### config.mk
export PLATFORM = ihp-sg13g2
export DESIGN_NAME = pwm_breath_ramp_flat
export DESIGN_NICKNAME = d
export VERILOG_FILES = /design/src/rtl/pwm_breath_ramp_if.sv /design/src/rtl/pwm_breath_ramp.sv /design/src/flat_wrapper.sv
export SDC_FILE = /design/constraint.sdc
export NUM_CORES = 1
export LEC_CHECK = 0
export ABC_AREA = 1
export BUFFER_PORTS_ARGS = -buffer_cell sg13g2_buf_2
export CAP_MARGIN = 20
export CORE_AREA = 22 22 85 88
export CTS_BUF_LIST = sg13g2_buf_16
export DETAILED_ROUTE_END_ITERATION = 7
export DIE_AREA = 0 0 107 110
export GPL_TIMING_DRIVEN = 0
export PLACE_DENSITY_LB_ADDON = 0.3
export SETUP_SLACK_MARGIN = 0.1
export SLEW_MARGIN = 40
export SYNTH_ARGS = -nofsm -noshare
export SYNTH_HDL_FRONTEND = slang
export SYNTH_SLANG_ARGS = --single-unit
### constraint.sdc
create_clock -name sys_clk -period 1.54 [get_ports sys_clk]
set_clock_uncertainty 0.15 [all_clocks]
set_input_delay 0.077 -clock sys_clk [delete_from_list [all_inputs] [get_ports sys_clk]]
set_output_delay 0.077 -clock sys_clk [all_outputs]
set_load 0.005 [all_outputs]
### src/rtl/pwm_breath_ramp_if.sv
// rtl/pwm_breath_ramp_if.sv - enable/duty/strobe bundle between breathing sequencer and PWM stage
interface pwm_breath_ramp_if #(
  parameter int N = 4
);
  logic         i_en;
  logic [N-1:0] o_duty;
  logic         o_period_start;
  logic [2:0]   o_state;

  // controller side: drives the run enable, observes the duty profile
  modport master (
    output i_en,
    input  o_duty,
    input  o_period_start,
    input  o_state
  );

  // sequencer side
  modport slave (
    input  i_en,
    output o_duty,
    output o_period_start,
    output o_state
  );
endinterface

### src/rtl/pwm_breath_ramp.sv
// rtl/pwm_breath_ramp.sv - breathing-profile duty sequencer owning the PWM period timebase
module pwm_breath_ramp #(
  parameter int PERIOD = 10,
  parameter int N      = 4,
  parameter int STEP   = 2,
  parameter int REPEAT = 2,
  parameter int HOLD   = 3
) (
  input  logic              sys_clk,
  input  logic              sys_rst,
  pwm_breath_ramp_if.slave  bus
);

  localparam int RW = (REPEAT > 1) ? $clog2(REPEAT) : 1;
  localparam int HW = (HOLD > 1) ? $clog2(HOLD) : 1;

  localparam logic [N-1:0]  PERIOD_M1  = N'(PERIOD - 1);
  localparam logic [N-1:0]  PERIOD_N   = N'(PERIOD);
  localparam logic [N:0]    PERIOD_X   = (N+1)'(PERIOD);
  localparam logic [N:0]    STEP_X     = (N+1)'(STEP);
  localparam logic [N-1:0]  FIRST_DUTY = (STEP > PERIOD) ? N'(PERIOD) : N'(STEP);
  localparam logic [RW-1:0] REPEAT_M1  = RW'(REPEAT - 1);
  localparam logic [HW-1:0] HOLD_M1    = HW'(HOLD - 1);

  typedef enum logic [2:0] {
    IDLE    = 3'd0,
    RISE    = 3'd1,
    HOLD_HI = 3'd2,
    FALL    = 3'd3,
    HOLD_LO = 3'd4
  } state_t;

  state_t        state;
  logic [N-1:0]  period_cnt;
  logic [RW-1:0] rep_cnt;
  logic [HW-1:0] hold_cnt;
  logic [N-1:0]  duty;
  logic          period_start;

  logic [N:0]    up_sum;
  logic [N:0]    dn_diff;
  logic [N-1:0]  duty_up;
  logic [N-1:0]  duty_dn;

  // Next ramp values, one bit wider so the saturation test sees the true result
  always_comb begin
    up_sum  = {1'b0, duty} + STEP_X;
    dn_diff = {1'b0, duty} - STEP_X;
    duty_up = (up_sum > PERIOD_X) ? PERIOD_N : up_sum[N-1:0];
    duty_dn = dn_diff[N] ? '0 : dn_diff[N-1:0];
  end

  // Timebase and profile FSM; duty/state only move on the period wrap edge
  always_ff @(posedge sys_clk) begin
    if (sys_rst || !bus.i_en) begin
      state        <= IDLE;
      period_cnt   <= '0;
      rep_cnt      <= '0;
      hold_cnt     <= '0;
      duty         <= '0;
      period_start <= 1'b0;
    end else if (state == IDLE) begin
      state        <= RISE;
      period_cnt   <= '0;
      rep_cnt      <= '0;
      hold_cnt     <= '0;
      duty         <= '0;
      period_start <= 1'b1;
    end else if (period_cnt != PERIOD_M1) begin
      period_cnt   <= period_cnt + 1'b1;
      period_start <= 1'b0;
    end else begin
      period_cnt   <= '0;
      period_start <= 1'b1;
      case (state)
        RISE: begin
          if (rep_cnt == REPEAT_M1) begin
            rep_cnt <= '0;
            duty    <= duty_up;
            if (duty_up == PERIOD_N) begin
              state    <= HOLD_HI;
              hold_cnt <= '0;
            end
          end else begin
            rep_cnt <= rep_cnt + 1'b1;
          end
        end
        HOLD_HI: begin
          if (hold_cnt == HOLD_M1) begin
            duty     <= duty_dn;
            rep_cnt  <= '0;
            hold_cnt <= '0;
            state    <= (duty_dn == '0) ? HOLD_LO : FALL;
          end else begin
            hold_cnt <= hold_cnt + 1'b1;
          end
        end
        FALL: begin
          if (rep_cnt == REPEAT_M1) begin
            rep_cnt <= '0;
            duty    <= duty_dn;
            if (duty_dn == '0) begin
              state    <= HOLD_LO;
              hold_cnt <= '0;
            end
          end else begin
            rep_cnt <= rep_cnt + 1'b1;
          end
        end
        HOLD_LO: begin
          if (hold_cnt == HOLD_M1) begin
            duty     <= FIRST_DUTY;
            rep_cnt  <= '0;
            hold_cnt <= '0;
            state    <= (FIRST_DUTY == PERIOD_N) ? HOLD_HI : RISE;
          end else begin
            hold_cnt <= hold_cnt + 1'b1;
          end
        end
        default: state <= IDLE;
      endcase
    end
  end

  assign bus.o_duty         = duty;
  assign bus.o_period_start = period_start;
  assign bus.o_state        = state;

endmodule

### src/flat_wrapper.sv
// flat-port wrapper written by rule: the top's interface ports become plain ports
module pwm_breath_ramp_flat 
#(
  parameter int PERIOD = 10,
  parameter int N      = 4,
  parameter int STEP   = 2,
  parameter int REPEAT = 2,
  parameter int HOLD   = 3
)
  (sys_clk, sys_rst, bus_i_en, bus_o_duty, bus_o_period_start, bus_o_state);
  pwm_breath_ramp_if #(.N(N)) bus_i ();
  input  logic sys_clk;
  input  logic sys_rst;
  input wire logic [$bits(bus_i.i_en)-1:0] bus_i_en;
  output wire logic [$bits(bus_i.o_duty)-1:0] bus_o_duty;
  output wire logic [$bits(bus_i.o_period_start)-1:0] bus_o_period_start;
  output wire logic [$bits(bus_i.o_state)-1:0] bus_o_state;
  assign bus_i.i_en = bus_i_en;
  assign bus_o_duty = bus_i.o_duty;
  assign bus_o_period_start = bus_i.o_period_start;
  assign bus_o_state = bus_i.o_state;
  pwm_breath_ramp #(.PERIOD(PERIOD), .N(N), .STEP(STEP), .REPEAT(REPEAT), .HOLD(HOLD)) u_core (.sys_clk(sys_clk), .sys_rst(sys_rst), .bus(bus_i));
endmodule
==> results.py, run 1 <==
metrics = {
    "pwr": {
        "max-vdd-ir-drop_mv": 1.56,
        "cellPowerDensity_mw_per_mm2": 562,
        "p_int_mw": 1.02,
        "seqPwrFrac_pct": 44.8,
        "netSwitchingFraction_pct": 14.6,
        "p_comb_share_pct": 3.6,
        "power.leakage_nw": 130,
        "p_switching_mw": 0.175,
        "clockPowerShare_pct": 51.6,
    },
    "sta": {
        "finalHoldViolCount": 0,
        "maxSlewViolCount": 0,
        "drv_fanout": 0,
        "setup_ws_ns": 0.270,
        "setup_tns_ns": 0,
        "setup_viol": 0,
        "fin_crit_sh_pct": 82.5,
        "worst_pin_slew_ns": 0.254,
        "rsz0062_at_grt": "false",
        "fmax_mhz": 787,
        "finalCriticalPeriod_ns": 1.27,
        "slew_headroom_pct": 89.9,
    },
    "worst_setup_path": {
        "path_max_fanout": 8,
        "critPathArrivalTime_ns": 1.11,
        "cp.required_ns": 1.38,
        "path_class": "input port to register",
        "critPathLaunchType": "input port",
        "worst-r2r-cell-count": 8,
        "r2r_setup_slack_ns": 0.28,
        "worst_setup_path_end_kind": "register",
    },
    "run_status": {
        "status": "finished, final reports clean",
    },
    "logic_synthesis": {
        "synth_top_area_share_pct": 43.5,
        "synth-seq-area-share_pct": 43.5,
        "synthTopCellsByArea": "dfrbpq_1 43%, nand2_1 15%, nor2_1 9.0%",
        "synth_cells": 132,
        "ys_ff_latch": 15,
        "syn_avg_cell_area_um2": 12.8,
        "synth_top_area_cell": "dfrbpq_1",
        "yosysWarnings": 1,
        "synthTopCellsByCount": "36 x nand2_1, 21 x nor2_1, 15 x dfrbpq_1",
        "ys_types": 21,
        "synth_area_mm2": 0.00169,
        "synthFlopType": "dfrbpq_1",
        "yosysMostFrequentCell": "nand2_1",
    },
    "floorplan": {
        "fp.dieW_um": 107,
        "num_tap_cells": 0,
        "initial_core_util_pct": 41.9,
        "io_pins": 11,
        "rows": 17,
        "die_h_um": 110,
        "core-area_mm2": 0.00404,
        "die-area_mm2": 0.0118,
    },
    "clock_tree": {
        "post-cts-setup-buffers": 0,
        "cts_resized": 0,
        "path_clk_slew_ns": 0.02,
        "cts.sinks": 15,
        "htreeDepth": 2,
        "holdBufCountCts": 1,
        "cts_buffers": 5,
        "cts_tree": "built",
        "insertion_delay_ns": 0.13,
        "cts-root-buf": "buf_16",
        "clockBufferDepth": 2,
    },
    "global_routing": {
        "grt_pass1_wl_um": 4620,
        "first_global_vias": 808,
        "grt.overflow.total": 0,
        "grt_usage_pct": 3.67,
        "antenna_found_initial": 0,
        "grt_max_degree": 9,
    },
    "cells_and_area": {
        "syn2layout_area_growth_pct": 26.1,
        "layout-drive-gt1-share_pct": 19.0,
        "layout.nets": 167,
        "diodes": 0,
    },
    "job": {
        "drv_cap": 0,
    },
    "route": {
        "drt-total-wl_um": 2800,
        "postRouteAntennaNets": 0,
        "wire_per_inst_um": 17.2,
        "vias_per_cell": 5.12,
        "vias": 834,
        "first_iter_violations": 63,
        "drtPass1Iterations": 4,
        "drcViolationCount": 0,
    },
    "placed_design": {
        "dp_hpwl_um": 2130,
        "pre_cts_slack_ns": 0.295,
        "portBuffers": 10,
        "place.gp.congestion": 0.464,
    },
    "hold_path": {
        "hold_class": "input port to register",
        "hold_depth": 4,
    },
}
==> final cells by class <==
type | instances | area [um2]
Fill cell | 241 | 1910
Multi-Input combinational cell | 101 | 855
Sequential cell | 15 | 735
Clock buffer | 5 | 227
Tie cell | 15 | 109
Timing Repair Buffer | 11 | 107
Inverter | 15 | 94.3
Clock inverter | 1 | 5.44
==> cells in the final DEF (no fill, tap or decap) <==
cell	n
buf_2	10
buf_16	5
and3_1	1
nor2_1	21
dlygate4sd3_1	1
nor2_2	2
and2_1	2
nand2_1	36
nand3_1	10
nand4_1	1
inv_2	4
nand2_2	4
o21ai_1	5
nand2b_1	1
inv_1	11
a21oi_1	4
nor3_1	4
nand2b_2	1
dfrbpq_1	15
nor2b_1	4
tiehi	15
nor2b_2	4
xnor2_1	1
inv_4	1
==> layer usage <==
metal | vias to the layer above | wire (um) | global-route usage, %
Metal5 | - | 0 | 0
Metal4 | 0 | 44 | 0
Metal3 | 13 | 987 | 4.68
Metal2 | 351 | 1770 | 10.7
Metal1 | 470 | - | -
==> worst paths after layout <==
kind / endpoint / startpoint
max: u_core.period_cnt[1] / sys_rst
min: u_core.bus.o_state[0] / bus_i_en
max reg2reg: u_core.bus.o_state[2] / u_core.bus.o_state[0]
min reg2reg: u_core.bus.o_duty[0] / u_core.bus.o_duty[0]
==> critical path, cell delays in order <==
cell           delay, ns
dlygate4sd3_1       0.36
buf_2               0.07
nor2b_1             0.09
nand2_1             0.15
inv_2               0.12
nand2_1             0.14
nor3_1              0.10
==> power by group through the flow <==
stage | combinational, mW | clock (mW) | sequential, mW
after floorplan | 0.0308 | 0 | 0.540
after global placement | 0.0409 | 0 | 0.541
after detailed placement | 0.0407 | 0 | 0.541
after CTS | 0.0425 | 0.628 | 0.538
after global routing | 0.0482 | 0.641 | 0.538
final | 0.0427 | 0.619 | 0.538
==> sequential cells by signal, summed over array words and instances (netlist names) <==
register,count
u_core.bus.o_duty,4
u_core.period_cnt,4
u_core.bus.o_state,3
u_core.hold_cnt,2
u_core.bus.o_period_start,1
u_core.rep_cnt,1
==> kinds of logic (layout without fill, tap and decap cells) <==
logic type	count (synthesis)	count (layout)	synth area share, %
simple gates	91	91	44.8
flops	15	15	43.5
buf+inv	15	32	5.58
compound gates	9	9	4.83
other cells	1	15	0.429
xor+xnor	1	1	0.858
==> through the flow <==
step | hold slack, ns | utilization (%) | std cells | power [mW] | instance area (um2)
after floorplan | 0.0557 | - | 146 | 0.571 | 1790
final | 0.0308 | 52.8 | 163 | 1.20 | 2130
after CTS | 0.0257 | 52.8 | 163 | 1.21 | 2130
after global placement | 0.126 | 46.6 | 156 | 0.582 | 1880
after detailed placement | 0.127 | 46.6 | 156 | 0.582 | 1880
after global routing | 0.0351 | 52.8 | 163 | 1.23 | 2130
(Power assumes the default switching activity.)
==> run 2: changes to the inputs <==
==> constraint.sdc (replaced) <==
create_clock -name sys_clk -period 1.3 [get_ports sys_clk]
set_clock_uncertainty 0.15 [all_clocks]
set_input_delay 0.065 -clock sys_clk [delete_from_list [all_inputs] [get_ports sys_clk]]
set_output_delay 0.065 -clock sys_clk [all_outputs]
set_load 0.005 [all_outputs]
==> results.py, run 2 (synthesized netlist as in run 1, its figures left out) <==
metrics = {
    "floorplan": {
        "core-area_mm2": 0.00404,
        "initial_core_util_pct": 41.9,
        "num_tap_cells": 0,
        "die_h_um": 110,
        "rows": 17,
        "die-area_mm2": 0.0118,
        "fp.dieW_um": 107,
        "io_pins": 11,
    },
    "cells_and_area": {
        "layout-drive-gt1-share_pct": 26.0,
        "fin_area_mm2": 0.00227,
        "fin_util_pct": 56.3,
        "final_common_cell": "nand2_1",
        "syn2layout_area_growth_pct": 34.4,
        "layout.nets": 181,
        "final_cell_mix": "34 x nand2_1, 19 x nor2_1, 15 x tiehi",
        "diodes": 0,
    },
    "sta": {
        "slew_headroom_pct": 93.5,
        "finalHoldViolCount": 0,
        "setup_tns_ns": 0,
        "maxSlewViolCount": 0,
        "whs_ns": 0.0387,
        "finalCriticalPeriod_ns": 1.14,
        "worst_pin_slew_ns": 0.163,
        "fmax_mhz": 877,
        "rsz0062_at_grt": "true",
        "fin_crit_sh_pct": 87.7,
        "setup_viol": 0,
        "drv_fanout": 0,
    },
    "run_status": {
        "status": "finished, final reports clean",
    },
    "pwr": {
        "p_int_mw": 1.22,
        "netSwitchingFraction_pct": 14.7,
        "power.leakage_nw": 127,
        "clockPowerShare_pct": 51.1,
        "p_switching_mw": 0.211,
        "power.total_mw": 1.43,
        "seqPwrFrac_pct": 44.6,
        "cellPowerDensity_mw_per_mm2": 630,
        "p_comb_share_pct": 4.3,
        "max-vdd-ir-drop_mv": 2.06,
    },
    "worst_setup_path": {
        "slowest_stage": "dfrbpq_2",
        "crit_family": "simple AND/OR/NAND/NOR gates",
        "path_class": "register to register",
        "cp_num_buf_inv": 2,
        "critPathArrivalTime_ns": 1.00,
        "path_max_fanout": 6,
        "worst_setup_path_end_kind": "register",
        "cp.required_ns": 1.16,
        "critPathLaunchType": "register",
        "crit_chain": "inv_1 > nor2_2 > nand3_1 > nand3_1 > buf_4 > nor2_2 > nand2_1 > nand2_1 > nor2_1",
        "worst_path_largest_cell_delay_ns": 0.21,
    },
    "clock_tree": {
        "cts.sinks": 15,
        "cts_tree": "built",
        "path_clk_slew_ns": 0.02,
        "insertion_delay_ns": 0.13,
        "htreeDepth": 2,
        "cts_buffers": 5,
        "clockBufferDepth": 2,
        "cts-root-buf": "buf_16",
    },
    "placed_design": {
        "placed_cell_area_mm2": 0.00188,
        "dp_hpwl_um": 2130,
        "place.gp.congestion": 0.464,
        "portBuffers": 10,
    },
    "global_routing": {
        "grt_pass1_wl_um": 4800,
        "grt_usage_pct": 3.81,
        "antenna_found_initial": 0,
        "first_global_vias": 825,
        "grt_use_metal3_pct": 4.81,
        "grt.overflow.total": 0,
        "grt_util_metal4_pct": 0,
        "busiest_layer": "Metal2",
        "grt_max_degree": 9,
        "grtUsagemetal2_pct": 11.2,
    },
    "route": {
        "first_iter_violations": 71,
        "wire_per_inst_um": 17.5,
        "drcViolationCount": 0,
        "postRouteAntennaNets": 0,
        "drtPass1Iterations": 4,
        "vias_per_cell": 5.20,
        "vias": 921,
        "drt-total-wl_um": 3110,
    },
    "job": {
        "drv_cap": 0,
    },
    "hold_path": {
        "hold_class": "input port to register",
    },
}
[run 2: cell count changes in the layout (fill, tap and decap cells not counted)]
cell / change
nor2_1: -2
buf_1: +12
inv_2: +2
buf_2: +1
nor2_2: +2
inv_1: -2
nand2_1: -2
dfrbpq_2: +7
nand2_2: +2
buf_4: +1
dfrbpq_1: -7
[run 2: area by class of cell]
type                    instances  area, um2
multi-input cells             101        869
tie cells                      15        109
clock buffers                   5        227
inverters                      15       98.0
fillers                       219       1770
clock inverters                 1       5.44
flip-flops and latches         15        748
repair buffers                 25        218
[run 2: worst reg2reg max path, delay by kind of cell (launching register included)]
kind	cells	stage delay (ns)
buffers and inverters	2	0.17
flip-flops	1	0.21
AND/OR/NAND/NOR	7	0.47
[run 2: what timing repair did]
item | in CTS | in global routing
pin swaps | 2 | 10
resized for setup | 2 | 11
endpoints found under the hold margin | 2 | 0
setup buffers | 4 | 10
hold buffers | 1 | 0
setup endpoints to repair | 10 | 12
[run 2: path summary, 6_finish.rpt]
check                                to  cells after the start             startpoint  slack, ns
setup / recovery  u_core.bus.o_state[2]                      9  u_core.bus.o_state[0]       0.16
hold / removal       u_core.hold_cnt[1]                      4                sys_rst       0.04
setup reg to reg  u_core.bus.o_state[2]                      9  u_core.bus.o_state[0]       0.16
hold reg to reg    u_core.period_cnt[0]                      1   u_core.period_cnt[0]       0.12
[run 2: through the flow]
| step | std cells | setup slack, ns |
|---|---|---|
| floorplan | 146 | 0.223 |
| global placement | 156 | 0.0435 |
| detailed placement | 156 | 0.0549 |
| CTS | 167 | 0.116 |
| global route | 177 | 0.0775 |
| finish | 177 | 0.160 |
[run 2: routing by layer]
| layer | routed length (um) | vias up |
|---|---|---|
| Metal1 | - | 501 |
| Metal2 | 1750 | 375 |
| Metal3 | 1060 | 45 |
| Metal4 | 292 | 0 |
| Metal5 | 0 | - |
[run 2: power by group through the flow]
| stage | registers, mW | logic, mW | clock network (mW) |
|---|---|---|---|
| final | 0.639 | 0.0621 | 0.732 |
| after detailed placement | 0.641 | 0.0482 | 0 |
| after global routing | 0.639 | 0.0698 | 0.760 |
| after floorplan | 0.640 | 0.0365 | 0 |
| after CTS | 0.637 | 0.0508 | 0.744 |
| after global placement | 0.641 | 0.0484 | 0 |
